[src/rtl/coherent_memory_control_n_pkg.sv]
// Shared types for the snooping memory controller: word, RAM handshake state,
// controller FSM state and an index-width helper.
package coherent_memory_control_n_pkg;

  localparam int unsigned WORD_W = 32;

  typedef logic [WORD_W-1:0] word_t;

  typedef enum logic [1:0] {FREE, BUSY, ACCESS, ERROR} ramstate_t;

  typedef enum logic [2:0] {IDLE, SNOOP, CWB, CLW, SWB} mc_state_t;

  // Bits needed to index n items; never less than one.
  function automatic int unsigned idx_w(input int unsigned n);
    return (n > 1) ? $clog2(n) : 1;
  endfunction

endpackage

[src/rtl/coherent_memory_control_n_if.sv]
// Cache/RAM side bus of the memory controller.
// master: per-CPU L1 caches plus the RAM (drive requests, ramload, ramstate)
// slave : the controller (drives waits, load data, snoop controls, RAM request)
// Signals: iREN/iaddr/iwait/iload       instruction fetch, one lane per CPU
//          dREN/dWEN/daddr/dstore/dwait/dload  data block transfers
//          cctrans/ccwrite/ccwait/ccinv/ccsnoopaddr  coherence snoop handshake
//          ramREN/ramWEN/ramaddr/ramstore/ramload/ramstate  shared RAM port
interface coherent_memory_control_n_if
  import coherent_memory_control_n_pkg::*;
#(
  parameter int unsigned CPUS = 4
) ();

  logic [CPUS-1:0]  iREN;
  word_t [CPUS-1:0] iaddr;
  logic [CPUS-1:0]  iwait;
  word_t [CPUS-1:0] iload;

  logic [CPUS-1:0]  dREN;
  logic [CPUS-1:0]  dWEN;
  word_t [CPUS-1:0] daddr;
  word_t [CPUS-1:0] dstore;
  logic [CPUS-1:0]  dwait;
  word_t [CPUS-1:0] dload;

  logic [CPUS-1:0]  cctrans;
  logic [CPUS-1:0]  ccwrite;
  logic [CPUS-1:0]  ccwait;
  logic [CPUS-1:0]  ccinv;
  word_t [CPUS-1:0] ccsnoopaddr;

  logic             ramREN;
  logic             ramWEN;
  word_t            ramaddr;
  word_t            ramstore;
  word_t            ramload;
  ramstate_t        ramstate;

  modport master (
    output iREN, iaddr, dREN, dWEN, daddr, dstore, cctrans, ccwrite, ramload, ramstate,
    input  iwait, iload, dwait, dload, ccwait, ccinv, ccsnoopaddr,
           ramREN, ramWEN, ramaddr, ramstore
  );

  modport slave (
    input  iREN, iaddr, dREN, dWEN, daddr, dstore, cctrans, ccwrite, ramload, ramstate,
    output iwait, iload, dwait, dload, ccwait, ccinv, ccsnoopaddr,
           ramREN, ramWEN, ramaddr, ramstore
  );

endinterface

[src/rtl/coherent_memory_control_n_rr_arbiter.sv]
// Combinational round-robin pick: lowest requesting index at or after ptr_i,
// wrapping modulo N.
// Ports: req_i  request vector
//        ptr_i  index with highest priority this cycle
//        idx_o  granted index (0 when nothing requests)
//        valid_o at least one request present
module coherent_memory_control_n_rr_arbiter #(
  parameter int unsigned N  = 4,
  parameter int unsigned IW = (N > 1) ? $clog2(N) : 1
) (
  input  logic [N-1:0]  req_i,
  input  logic [IW-1:0] ptr_i,
  output logic [IW-1:0] idx_o,
  output logic          valid_o
);

  int unsigned pos;

  // Scan from the farthest offset down so the nearest requester is written last.
  always_comb begin
    idx_o   = '0;
    valid_o = 1'b0;
    pos     = '0;
    for (int k = int'(N) - 1; k >= 0; k--) begin
      pos = 32'(ptr_i) + 32'(k);
      if (pos >= N) pos = pos - N;
      if (req_i[IW'(pos)]) begin
        idx_o   = IW'(pos);
        valid_o = 1'b1;
      end
    end
  end

endmodule

[src/rtl/coherent_memory_control_n.sv]
// N-CPU snooping memory controller. Arbitrates instruction fetches and data
// block transfers onto one RAM port, snoops the other caches on a data read
// miss and forwards a Modified block cache-to-cache while writing it back.
// Ports: CLK  clock, all state on the rising edge
//        RST  synchronous active-high reset; also masks the RAM request
//        bus  controller side (slave modport) of the cache/RAM interface
module coherent_memory_control_n
  import coherent_memory_control_n_pkg::*;
#(
  parameter int unsigned CPUS        = 4,
  parameter int unsigned BLOCK_WORDS = 2
) (
  input logic                          CLK,
  input logic                          RST,
  coherent_memory_control_n_if.slave   bus
);

  localparam int unsigned IW   = idx_w(CPUS);
  localparam int unsigned CW   = idx_w(BLOCK_WORDS);
  localparam int unsigned LAST = BLOCK_WORDS - 1;

  mc_state_t       state_q, state_d;
  logic [IW-1:0]   dgrant_q, dgrant_d;
  logic [IW-1:0]   dptr_q, dptr_d;
  logic [IW-1:0]   iptr_q, iptr_d;
  logic [IW-1:0]   igrant_q, igrant_d;
  logic [IW-1:0]   owner_q, owner_d;
  logic            ifetch_q, ifetch_d;
  logic [CW-1:0]   wcnt_q, wcnt_d;

  logic [IW-1:0]   d_idx, i_idx, own_idx;
  logic            d_valid, i_valid, own_valid;
  logic            access;
  logic            last_word;

  assign access    = (bus.ramstate == ACCESS);
  assign last_word = (wcnt_q == CW'(LAST));

  function automatic logic [IW-1:0] nxt_idx(input logic [IW-1:0] i);
    return (32'(i) == CPUS - 1) ? '0 : i + IW'(1);
  endfunction

  coherent_memory_control_n_rr_arbiter #(.N(CPUS), .IW(IW)) u_darb (
    .req_i   (bus.dREN | bus.dWEN),
    .ptr_i   (dptr_q),
    .idx_o   (d_idx),
    .valid_o (d_valid)
  );

  coherent_memory_control_n_rr_arbiter #(.N(CPUS), .IW(IW)) u_iarb (
    .req_i   (bus.iREN),
    .ptr_i   (iptr_q),
    .idx_o   (i_idx),
    .valid_o (i_valid)
  );

  // Lowest-index snooped cache (not the requester) reporting a Modified copy.
  always_comb begin
    own_idx   = '0;
    own_valid = 1'b0;
    for (int j = int'(CPUS) - 1; j >= 0; j--) begin
      if (IW'(j) != dgrant_q && bus.ccwrite[IW'(j)]) begin
        own_idx   = IW'(j);
        own_valid = 1'b1;
      end
    end
  end

  // State register.
  always_ff @(posedge CLK) begin
    if (RST) begin
      state_q  <= IDLE;
      dgrant_q <= '0;
      dptr_q   <= '0;
      iptr_q   <= '0;
      igrant_q <= '0;
      owner_q  <= '0;
      ifetch_q <= 1'b0;
      wcnt_q   <= '0;
    end else begin
      state_q  <= state_d;
      dgrant_q <= dgrant_d;
      dptr_q   <= dptr_d;
      iptr_q   <= iptr_d;
      igrant_q <= igrant_d;
      owner_q  <= owner_d;
      ifetch_q <= ifetch_d;
      wcnt_q   <= wcnt_d;
    end
  end

  // Next-state logic; BUSY/ERROR simply leave everything as is.
  always_comb begin
    state_d  = state_q;
    dgrant_d = dgrant_q;
    dptr_d   = dptr_q;
    iptr_d   = iptr_q;
    igrant_d = igrant_q;
    owner_d  = owner_q;
    ifetch_d = ifetch_q;
    wcnt_d   = wcnt_q;
    case (state_q)
      IDLE: begin
        if (ifetch_q) begin
          // A fetch already on the RAM port runs to its ACCESS before data may win.
          if (access) begin
            ifetch_d = 1'b0;
            iptr_d   = nxt_idx(igrant_q);
          end
        end else if (d_valid) begin
          dgrant_d = d_idx;
          state_d  = bus.dWEN[d_idx] ? CWB : SNOOP;
        end else if (i_valid) begin
          if (access) begin
            iptr_d = nxt_idx(i_idx);
          end else begin
            ifetch_d = 1'b1;
            igrant_d = i_idx;
          end
        end
      end
      SNOOP: begin
        wcnt_d = '0;
        if (own_valid) begin
          owner_d = own_idx;
          state_d = SWB;
        end else begin
          state_d = CLW;
        end
      end
      CWB, CLW, SWB: begin
        if (access) begin
          if (last_word) begin
            wcnt_d  = '0;
            state_d = IDLE;
            dptr_d  = nxt_idx(dgrant_q);
          end else begin
            wcnt_d = wcnt_q + CW'(1);
          end
        end
      end
      default: state_d = IDLE;
    endcase
  end

  // Output logic; RST forces the idle values in the same cycle.
  always_comb begin
    bus.iwait    = '1;
    bus.dwait    = '1;
    bus.ccwait   = '0;
    bus.ccinv    = '0;
    bus.ramREN   = 1'b0;
    bus.ramWEN   = 1'b0;
    bus.ramaddr  = '0;
    bus.ramstore = '0;
    for (int i = 0; i < int'(CPUS); i++) begin
      bus.iload[i]       = bus.ramload;
      bus.dload[i]       = (state_q == SWB) ? bus.dstore[owner_q] : bus.ramload;
      bus.ccsnoopaddr[i] = bus.daddr[dgrant_q];
    end
    if (!RST) begin
      case (state_q)
        IDLE: begin
          if (ifetch_q) begin
            bus.ramREN  = 1'b1;
            bus.ramaddr = bus.iaddr[igrant_q];
            if (access) bus.iwait[igrant_q] = 1'b0;
          end else if (!d_valid && i_valid) begin
            bus.ramREN  = 1'b1;
            bus.ramaddr = bus.iaddr[i_idx];
            if (access) bus.iwait[i_idx] = 1'b0;
          end
        end
        SNOOP: begin
          for (int j = 0; j < int'(CPUS); j++) begin
            if (IW'(j) != dgrant_q) begin
              bus.ccwait[IW'(j)] = 1'b1;
              bus.ccinv[IW'(j)]  = bus.ccwrite[dgrant_q] & bus.cctrans[dgrant_q];
            end
          end
        end
        CWB: begin
          bus.ramWEN   = 1'b1;
          bus.ramaddr  = bus.daddr[dgrant_q];
          bus.ramstore = bus.dstore[dgrant_q];
          if (access) bus.dwait[dgrant_q] = 1'b0;
        end
        CLW: begin
          bus.ramREN  = 1'b1;
          bus.ramaddr = bus.daddr[dgrant_q];
          if (access) bus.dwait[dgrant_q] = 1'b0;
        end
        SWB: begin
          // Owner's word goes to RAM and to the requester in one access.
          bus.ccwait[owner_q] = 1'b1;
          bus.ramWEN          = 1'b1;
          bus.ramaddr         = bus.daddr[dgrant_q];
          bus.ramstore        = bus.dstore[owner_q];
          if (access) begin
            bus.dwait[dgrant_q] = 1'b0;
            bus.dwait[owner_q]  = 1'b0;
          end
        end
        default: ;
      endcase
    end
  end

endmodule

[src/flat_wrapper.sv]
// flat-port wrapper written by rule: the top's interface ports become plain ports
module coherent_memory_control_n_flat import coherent_memory_control_n_pkg::*;
#(
  parameter int unsigned CPUS        = 4,
  parameter int unsigned BLOCK_WORDS = 2
)
  (CLK, RST, bus_iREN, bus_iaddr, bus_dREN, bus_dWEN, bus_daddr, bus_dstore, bus_cctrans, bus_ccwrite, bus_ramload, bus_ramstate, bus_iwait, bus_iload, bus_dwait, bus_dload, bus_ccwait, bus_ccinv, bus_ccsnoopaddr, bus_ramREN, bus_ramWEN, bus_ramaddr, bus_ramstore);
  coherent_memory_control_n_if #(.CPUS(CPUS)) bus_i ();
  input logic CLK;
  input logic RST;
  input wire logic [$bits(bus_i.iREN)-1:0] bus_iREN;
  input wire logic [$bits(bus_i.iaddr)-1:0] bus_iaddr;
  input wire logic [$bits(bus_i.dREN)-1:0] bus_dREN;
  input wire logic [$bits(bus_i.dWEN)-1:0] bus_dWEN;
  input wire logic [$bits(bus_i.daddr)-1:0] bus_daddr;
  input wire logic [$bits(bus_i.dstore)-1:0] bus_dstore;
  input wire logic [$bits(bus_i.cctrans)-1:0] bus_cctrans;
  input wire logic [$bits(bus_i.ccwrite)-1:0] bus_ccwrite;
  input wire logic [$bits(bus_i.ramload)-1:0] bus_ramload;
  input wire logic [$bits(bus_i.ramstate)-1:0] bus_ramstate;
  output wire logic [$bits(bus_i.iwait)-1:0] bus_iwait;
  output wire logic [$bits(bus_i.iload)-1:0] bus_iload;
  output wire logic [$bits(bus_i.dwait)-1:0] bus_dwait;
  output wire logic [$bits(bus_i.dload)-1:0] bus_dload;
  output wire logic [$bits(bus_i.ccwait)-1:0] bus_ccwait;
  output wire logic [$bits(bus_i.ccinv)-1:0] bus_ccinv;
  output wire logic [$bits(bus_i.ccsnoopaddr)-1:0] bus_ccsnoopaddr;
  output wire logic [$bits(bus_i.ramREN)-1:0] bus_ramREN;
  output wire logic [$bits(bus_i.ramWEN)-1:0] bus_ramWEN;
  output wire logic [$bits(bus_i.ramaddr)-1:0] bus_ramaddr;
  output wire logic [$bits(bus_i.ramstore)-1:0] bus_ramstore;
  assign bus_i.iREN = bus_iREN;
  assign bus_i.iaddr = bus_iaddr;
  assign bus_i.dREN = bus_dREN;
  assign bus_i.dWEN = bus_dWEN;
  assign bus_i.daddr = bus_daddr;
  assign bus_i.dstore = bus_dstore;
  assign bus_i.cctrans = bus_cctrans;
  assign bus_i.ccwrite = bus_ccwrite;
  assign bus_i.ramload = bus_ramload;
  assign bus_i.ramstate = bus_ramstate;
  assign bus_iwait = bus_i.iwait;
  assign bus_iload = bus_i.iload;
  assign bus_dwait = bus_i.dwait;
  assign bus_dload = bus_i.dload;
  assign bus_ccwait = bus_i.ccwait;
  assign bus_ccinv = bus_i.ccinv;
  assign bus_ccsnoopaddr = bus_i.ccsnoopaddr;
  assign bus_ramREN = bus_i.ramREN;
  assign bus_ramWEN = bus_i.ramWEN;
  assign bus_ramaddr = bus_i.ramaddr;
  assign bus_ramstore = bus_i.ramstore;
  coherent_memory_control_n #(.CPUS(CPUS), .BLOCK_WORDS(BLOCK_WORDS)) u_core (.CLK(CLK), .RST(RST), .bus(bus_i));
endmodule
[config.mk]
export PLATFORM = ihp-sg13g2
export DESIGN_NAME = coherent_memory_control_n_flat
export DESIGN_NICKNAME = d
export VERILOG_FILES = /design/src/rtl/coherent_memory_control_n_pkg.sv /design/src/rtl/coherent_memory_control_n_if.sv /design/src/rtl/coherent_memory_control_n_rr_arbiter.sv /design/src/rtl/coherent_memory_control_n.sv /design/src/flat_wrapper.sv
export SDC_FILE = /design/constraint.sdc
export NUM_CORES = 1
export LEC_CHECK = 0
export BUFFER_PORTS_ARGS = -buffer_cell sg13g2_buf_1
export CORE_AREA = 20 20 291 294
export DETAILED_ROUTE_END_ITERATION = 10
export DIE_AREA = 0 0 311 314
export GPL_TIMING_DRIVEN = 0
export PLACE_DENSITY_LB_ADDON = 0.1
export SETUP_SLACK_MARGIN = 0.4
export SYNTH_ARGS = -nofsm -noshare
export SYNTH_HDL_FRONTEND = slang
export SYNTH_SLANG_ARGS = --single-unit
[constraint.sdc]
create_clock -name CLK -period 1.35 [get_ports CLK]
set_input_delay 0 -clock CLK [delete_from_list [all_inputs] [get_ports CLK]]
set_output_delay 0 -clock CLK [all_outputs]
set_load 0.02 [all_outputs]
* Yosys cells after proc, flatten, opt, wreduce, memory -nomap -nowiden
Index checks and enable logic that the tools add are counted.
** Cells by class
- $mul :: 0
- Divide/modulo/power cells :: 0
- Reduce and logical (&&, ||, !) cells :: 22
- Shift operators :: 0
- Muxes and demuxes :: 122
- Add/subtract/negate cells :: 18
- Equal/unequal tests :: 16
- Bitwise gates (word level) :: 10
- Magnitude comparators :: 25
** Operators by type and width (number)
- $bmux W32 S2 :: 5
- $mux W32 :: 10
- $pmux W32 S2 :: 2
- $mux W2 :: 28
- $mux W1 :: 42
- $mux W4 :: 10
- $lt A2 B3 Y1 const B :: 13
- $bmux W1 S2 :: 11
- $ge A3 B3 Y1 const B :: 6
- $not A4 Y4 :: 4
- $sub A2 B1 Y2 const B :: 8
- $mux W3 :: 5
- $add A2 B2 Y3 const B :: 4
- $reduce_and A5 Y1 :: 2
- $pmux W3 S3 :: 1
- $demux W1 S2 :: 4
- $eq A2 B2 Y1 const B :: 4
- $ge A2 B1 Y1 const B :: 4
- $ne A2 B1 Y1 const B :: 4
- $pmux W4 S2 :: 1
- $logic_and A1 B1 Y1 :: 7
- $add A2 B1 Y2 const B :: 3
- $add A2 B1 Y3 const B :: 2
- $eq A3 B2 Y1 const B :: 2
- 21 further kinds :: 31
** Storage, ports and cells
- Logic and storage cells :: 221
- Memories :: 0
- Flip-flop bits (word level) :: 15
- Output and inout port bits :: 466
- Latch bits :: 0
- RAM bits :: 0
- Memory bits (read-only) :: 0

* Longest topological paths before layout
Gate-level depths: netlist of the first run.
- Word-level depth :: 19
- Depth in mapped cells :: 9

* By module
A second synthesis of the first run with hierarchy kept.
** Second synthesis, totals
- Cell total of the unflattened synthesis :: 943
- Area total of the unflattened synthesis :: 13015.8 um^2
** Modules (own cells, without submodules)
- coherent_memory_control_n :: instances 1, area each 12747.3 um^2, cells an instance 917
- coherent_memory_control_n_rr_arbiter :: instances 2, area each 134.3 um^2, cells an instance 13

* Least setup slack after synthesis of the first run
Ideal clock, no wire load.
- Path type :: reg2out
- Start point :: reg u_core.state_q[0]
- End point :: out bus_ramaddr[10]
- Path buffers :: 3
- Arrival time :: 1234 ps
- Slack :: 116 ps
- Stages on the path, launching flop included :: 9
- Required time :: 1350 ps
- Cells stage by stage :: dfrbpq_1 -> buf_16 -> nor3_2 -> nor2b_2 -> nand3_1 -> nand2b_1 -> buf_4 -> buf_4 -> o21ai_1
** On the way
- Word-level cells in the longest chain between the ends :: 4
- Elaborated cells on any way between the ends :: 7
** RTL lines
- from (decl) :: RTL line coherent_memory_control_n.sv:22 : mc_state_t state_q, state_d;
- from (signal assigned) :: RTL line coherent_memory_control_n.sv:81 : state_q <= state_d;
- $eq A3 B2 Y1 or $eq A3 B3 Y1 (tied branches) :: RTL line coherent_memory_control_n.sv:162 : case (state_q)
- $reduce_or A3 Y1 (no source line)
- $pmux W32 S2 (*) :: RTL line coherent_memory_control_n.sv:162
- $mux W32 (*) :: RTL line coherent_memory_control_n.sv:161 : if (!RST) begin
- to (decl) :: RTL line flat_wrapper.sv:30 : output wire logic [$bits(bus_i.ramaddr)-1:0] bus_ramaddr;
Every way passes the cells marked *; elsewhere a longest branch is shown, timed or not.

* Worst setup path in the final report of the first run
- Start point :: reg u_core.state_q[0]
- End point :: out bus_ramaddr[14]
Same word-level chain as after synthesis.

==> results of run 1 <==
[per-layer routing]
metal | part of all wire [%] | routed length [um]
Metal5 | 0.11 | 99
Metal4 | 1.8 | 1690
Metal3 | 50 | 45800
Metal2 | 48 | 44400
[state kept, by name, summed over array words and instances, names as in the netlist]
| register | cells |
|---|---|
| u_core.last_word | 1 |
| u_core.iptr_q | 2 |
| u_core.ifetch_q | 1 |
| u_core.state_q | 3 |
| u_core.igrant_q | 2 |
| u_core.owner_q | 1 |
| u_core.dgrant_q | 2 |
| u_core.dptr_q | 2 |
[cell families (layout without fill, tap and decap cells)]
group	Yosys count	count (layout)	synth area share [%]
muxes	199	199	40.9
DFF	14	14	5.08
buffers and inverters	421	1519	23.9
AOI/OAI and AO/OA	206	206	16.2
xor gates and xnor gates	3	3	0.322
and+or+nand+nor	215	215	13.5
other	2	18	0.107
[per-stage QoR]
step | hold slack (ps) | cells | area, um^2
2_1_floorplan | 91.4 | 1076 | 15500
3_3_place_gp | 250 | 1976 | 22100
3_5_place_dp | 248 | 2047 | 22600
4_1_cts | 103 | 2100 | 25300
5_1_grt | 118 | 2174 | 28800
6_report | 107 | 2174 | 28800
[placed cells by master, fill, tap and decap left out, types with 13 or more instances in the layout]
| cell | synthesis | routed |
|---|---|---|
| a21oi_1 | 48 | 45 |
| buf_8 | 4 | 256 |
| o21ai_1 | 52 | 52 |
| nor2_1 | 87 | 52 |
| nor2_2 | 1 | 36 |
| a22oi_1 | 68 | 68 |
| buf_16 | 1 | 53 |
| mux2_1 | 103 | 71 |
| mux2_2 | 0 | 32 |
| buf_1 | 379 | 976 |
| nand3_1 | 13 | 13 |
| buf_4 | 6 | 101 |
| tiehi | 1 | 14 |
| a21oi_2 | 28 | 31 |
| nor2b_1 | 42 | 41 |
| mux4_1 | 96 | 96 |
| buf_2 | 21 | 123 |
| nand2_1 | 19 | 14 |
[cell type report]
cell class / count / area share [%]
Clock buffer: 3 / 0.245
Timing Repair Buffer: 1095 / 42.6
Inverter: 10 / 0.201
Sequential cell: 14 / 2.40
Multi-Input combinational cell: 623 / 34.1
Tie cell: 18 / 0.453
Buffer: 411 / 20.0
[what timing repair did]
item,4_1_cts,5_1_grt
endpoints found under the setup margin,348,348
setup buffers,50,74
hold endpoints to repair,0,0
resized for setup,441,366
pin swaps,20,50
[power groups by stage]
stage | registers (mW) | logic [mW] | clock network, mW
after global routing | 0.654 | 10.6 | 0.294
after CTS | 0.651 | 8.62 | 0.280
after global placement | 0.654 | 7.29 | 0
after floorplan | 0.652 | 4.96 | 0
after detailed placement | 0.654 | 7.42 | 0
final | 0.652 | 10.1 | 0.276
[tightest hold or removal path, delay by kind of cell]
family	cells	cell delay [ps]
buffers and inverters	1	90
AOI/OAI and AO/OA	1	80
and+or+nand+nor	1	30
[final timing paths]
kind              depth (start not counted)         startpoint                end
hold reg to reg                           2   u_core.iptr_q[1]   u_core.iptr_q[1]
setup reg to reg                         14  u_core.state_q[0]   u_core.iptr_q[0]
hold / removal                            3     bus_ccwrite[1]  u_core.owner_q[0]
setup / recovery                         11  u_core.state_q[0]    bus_ramaddr[14]
==> flow_summary.toml, run 1 <==
[pwr]
p_seq_share_pct = 5.9
power.total_mw = 11.0
ir_worst_vdd_mv = 6.09
p_leak_nw = 3030
p_per_area_nw_per_um2 = 382
combPwrFrac_pct = 91.6
p_switching_mw = 4.54
clock_power_share_pct = 2.5
p_sw_share_pct = 41.2
intPower_mw = 6.47

[setup_path]
slowest_stage = "dfrbpq_2"
crit_fanout = 8
critPathArrivalTime_ps = 1560
start_kind = "flip-flop"
crit_chain = "buf_16 -> buf_16 -> nor3_2 -> nor2b_2 -> nand3_1 -> nand2b_2 -> buf_8 -> buf_16 -> buf_16 -> o21ai_1 -> buf_2"
crit_required_ps = 1350
crit_type = "flip-flop to primary output"
cp_top_family = "simple AND/OR/NAND/NOR gates"
path_common_cell = "buf_16"
end_kind = "primary output"
r2r_slack_ps = -170
max_stage_delay_ps = 200
path_buf_inv = 6

[yosys]
synth_commonest_cells = "buf_1, mux2_1, mux4_1, nor2_1, a22oi_1"
avgSynthCellArea_um2 = 12.7
synth_flop_cell = "dfrbpq_1"
synth_cells = 1060
synth_area_um2 = 13500
synth.distinct_cells = 37
ys_seq_elements = 14
yosys_warnings = 1
synth_area_leaders = "mux4_1, buf_1, mux2_1"
ys_seq_area_share_pct = 5.08
synth.most_common_cell = "buf_1"
synth_top_area_share_pct = 27.1
yosys.area.top_type = "mux4_1"

[floorplanning]
core_um2 = 72700
initial_core_util_pct = 18.6
nWellTaps = 0
dieHeight_um = 314
dieArea_um2 = 97700
die_x_um = 311
fp-row-count = 71
io_pins = 906

[status]
violations = "negative setup slack"
outcome = "finished with violations"

[drt]
routed_wl_um = 92000
dr.first_iter.drc_count = 695
firstDrtPassIters = 5
dr_total_vias = 11700
avgRoutedWirePerCell_um = 42.3
post-route-drc-count = 0
ant_nets = 0
routed_via_density = 5.36

[cts]
cts_tree = "built"
cts_hold_buffers = 0
clock-root-buffer = "buf_8"
clock_latency_ps = 130
clkSinkCount = 14
cts_made_buffers = 3
htreeDepth = 1
ctsLongestPathBuffers = 2
cts.clk_slew.worst_paths_ps = 30

[timing]
period_needed_ps = 1560
rsz0062_at_grt = "true"
fmaxAchievable_mhz = 641
setup_viol_count_final = 125
drv_fanout = 0
fin_setup_tns_ps = -10810
post-route-period-util_pct = 116
fin_ws_ps = -211
fin_skew_ps = 2.08
hold_viol = 0
slew_headroom_pct = 87.8
report.final.slew_viol_count = 0
tightestPinTransition_ps = 307

[hold_path]
hold_path_class = "primary input to flip-flop"

[place]
pre_cts_ws_ps = -1130
place.gp.congestion = 0.675
place.port_buffers = 900
post-dp-hpwl_um = 81700

[finish]
seqCellArea_um2 = 693
layout-drive-gt1-share_pct = 30.1
layout.nets = 2616
post-route-util_pct = 39.7
n_fill_cell = 4710
syn2layout_area_growth_pct = 113
multi_input_area_um2 = 9840
antennaDiodeCount = 0

[grt]
antenna_found_initial = 3
grt.busiest_layer = "Metal2"
grt.total_usage_pct = 11.6
globalRoutemetal3Util_pct = 20.7
grt_use_metal4_pct = 0.101
grt_max_degree = 9
grt_pass1_vias = 12000
gr-usage-metal2_pct = 25.9
grt_pass1_wl_um = 120000
grt_overflow = 0

[flow_run]
cap_violations = 0
(Power assumes the default switching activity.)
==> run 2: changes to the inputs <==
--- a/config.mk
+++ b/config.mk
@@ -10,7 +10,7 @@
 export DETAILED_ROUTE_END_ITERATION = 10
 export DIE_AREA = 0 0 311 314
 export GPL_TIMING_DRIVEN = 0
-export PLACE_DENSITY_LB_ADDON = 0.1
+export PLACE_DENSITY = 0.48
 export SETUP_SLACK_MARGIN = 0.4
 export SYNTH_ARGS = -nofsm -noshare
 export SYNTH_HDL_FRONTEND = slang
==> flow_summary.toml, run 2 (synthesized netlist as in run 1, its figures left out) <==
[status]
outcome = "finished with violations"
violations = "negative setup slack"

[setup_path]
reg2reg_to = "u_core.state_q[1]"
path_common_cell = "buf_16"
crit_type = "flip-flop to primary output"
crit_fanout = 8
slowest_stage = "dfrbpq_2"
crit_required_ps = 1350
crit_chain = "buf_16 -> buf_16 -> nor3_2 -> nor2b_2 -> nand3_1 -> buf_1 -> nor2_2 -> buf_8 -> buf_16 -> buf_16 -> a21oi_2 -> o21ai_1 -> buf_2"
r2r_slack_ps = 0
end_kind = "primary output"
max_stage_delay_ps = 200
r2r-start = "u_core.state_q[1]"
ff2ff_path_depth = 11
critPathArrivalTime_ps = 1490
start_kind = "flip-flop"

[drt]
routed_wl_um = 94300
dr.first_iter.drc_count = 807
ant_nets = 0
post-route-drc-count = 0
avgRoutedWirePerCell_um = 43.2
routed_via_density = 5.49
firstDrtPassIters = 5
dr_total_vias = 12000

[cts]
cts_made_buffers = 3
clock-root-buffer = "buf_8"
cts_hold_buffers = 0
ctsLongestPathBuffers = 2
htreeDepth = 1
clock_latency_ps = 130
cts.clk_slew.worst_paths_ps = 30
cts_tree = "built"
clkSinkCount = 14

[floorplanning]
core_um2 = 72700
dieHeight_um = 314
nWellTaps = 0
initial_core_util_pct = 18.6
io_pins = 906
die_x_um = 311
dieArea_um2 = 97700
fp-row-count = 71

[finish]
layout.nets = 2626
largest_reg_flops = 3
final_common_cell = "buf_1"
antennaDiodeCount = 0
largest_register = "u_core.state_q"
syn2layout_area_growth_pct = 136
layout-drive-gt1-share_pct = 35.7
final_cell_mix = "buf_1, buf_8, buf_2, mux4_1, buf_16"
stdcell_count = 2184
stdcell_area_um2 = 31800

[timing]
rsz0062_at_grt = "true"
post-route-period-util_pct = 111
hold_viol = 0
fmaxAchievable_mhz = 669
slew_headroom_pct = 88.0
fin_skew_ps = 2.18
report.final.slew_viol_count = 0
period_needed_ps = 1490
drv_fanout = 0
fin_ws_ps = -144
tightestPinTransition_ps = 300
setup_viol_count_final = 152

[hold_path]
hold_path_depth = 3
hold_path_end = "u_core.owner_q[0]"
hp-start = "bus_ccwrite[1]"
hold_path_class = "primary input to flip-flop"

[place]
place_inst = 2047
post-dp-hpwl_um = 80900
place.gp.congestion = 0.677
place.port_buffers = 900
place_area_um2 = 22600

[pwr]
p_per_area_nw_per_um2 = 402
ir_worst_vdd_mv = 6.15
power.total_mw = 12.8
p_leak_nw = 2980

[grt]
grt_pass1_vias = 12400
grt_max_degree = 9
grt_overflow = 0
antenna_found_initial = 2
grt_pass1_wl_um = 123000
grt.total_usage_pct = 11.7

[flow_run]
cap_violations = 0
run 2: cell types whose count changed in the layout (fill, tap and decap cells not counted), moves of 2 or more:
cell	change
buf_4	-70
nor2_1	-16
nand2b_2	-2
buf_16	+22
nor2_2	+16
buf_2	+2
nand2b_1	+2
buf_1	-98
buf_8	+154
run 2: power by group:
group	total (mW)	internal (mW)	switching [mW]
Combinational	11.9	7.06	4.81
Sequential	0.657	0.636	0.0207
Clock	0.272	0.164	0.105
run 2: worst max path at each step:
stage / startpoint / slack [ps] / end
after global routing: u_core.state_q[0] / -240 / bus_ramaddr[20]
after global placement: u_core.dgrant_q[1] / -300 / bus_ccinv[0]
after detailed placement: u_core.dgrant_q[1] / -1230 / bus_ccinv[0]
final: u_core.state_q[0] / -140 / bus_ramaddr[20]
after CTS: u_core.state_q[0] / -150 / bus_ramaddr[30]
after floorplan: u_core.state_q[1] / 170 / bus_ramaddr[10]
run 2: area by class of cell:
cell class / instances / area (um^2)
fillers: 4367 / 40800
repair buffers: 1105 / 14700
multi-input cells: 623 / 9900
plain buffers: 411 / 6300
flip-flops and latches: 14 / 695
tie cells: 18 / 131
clock buffers: 3 / 70.8
inverters: 10 / 63.5
run 2: what timing repair did:
| action | 4_1_cts | 5_1_grt |
|---|---|---|
| setup buffers | 78 | 56 |
| pin swaps | 40 | 59 |
| resized for setup | 821 | 280 |
| cloned | 0 | 0 |
| endpoints found under the setup margin | 348 | 348 |
run 2: worst max-delay path, delay by kind of cell (launching register included):
family	cells	cell delay, ps
AOI/OAI and AO/OA	2	110
buffers and inverters	7	640
and+or+nand+nor	4	410
DFF	1	200
run 2: through the flow:
step / setup slack (ps) / hold slack (ps) / util [%] / setup TNS (ps)
floorplan: 168 / 91.4 / - / 0
global placement: -301 / 266 / 30.4 / -14040
detailed placement: -1230 / 270 / 31.1 / -181380
CTS: -152 / 139 / 39.9 / -15970
global route: -241 / 154 / 43.8 / -28540
finish: -144 / 129 / 43.8 / -9360
run 2: layer usage:
layer	global-route usage, %	vias up	routed length [um]
Metal4	0.149	14	2410
Metal5	0.0556	-	216
Metal3	20.0	339	44200
Metal1	-	5849	-
Metal2	27.4	5790	47500
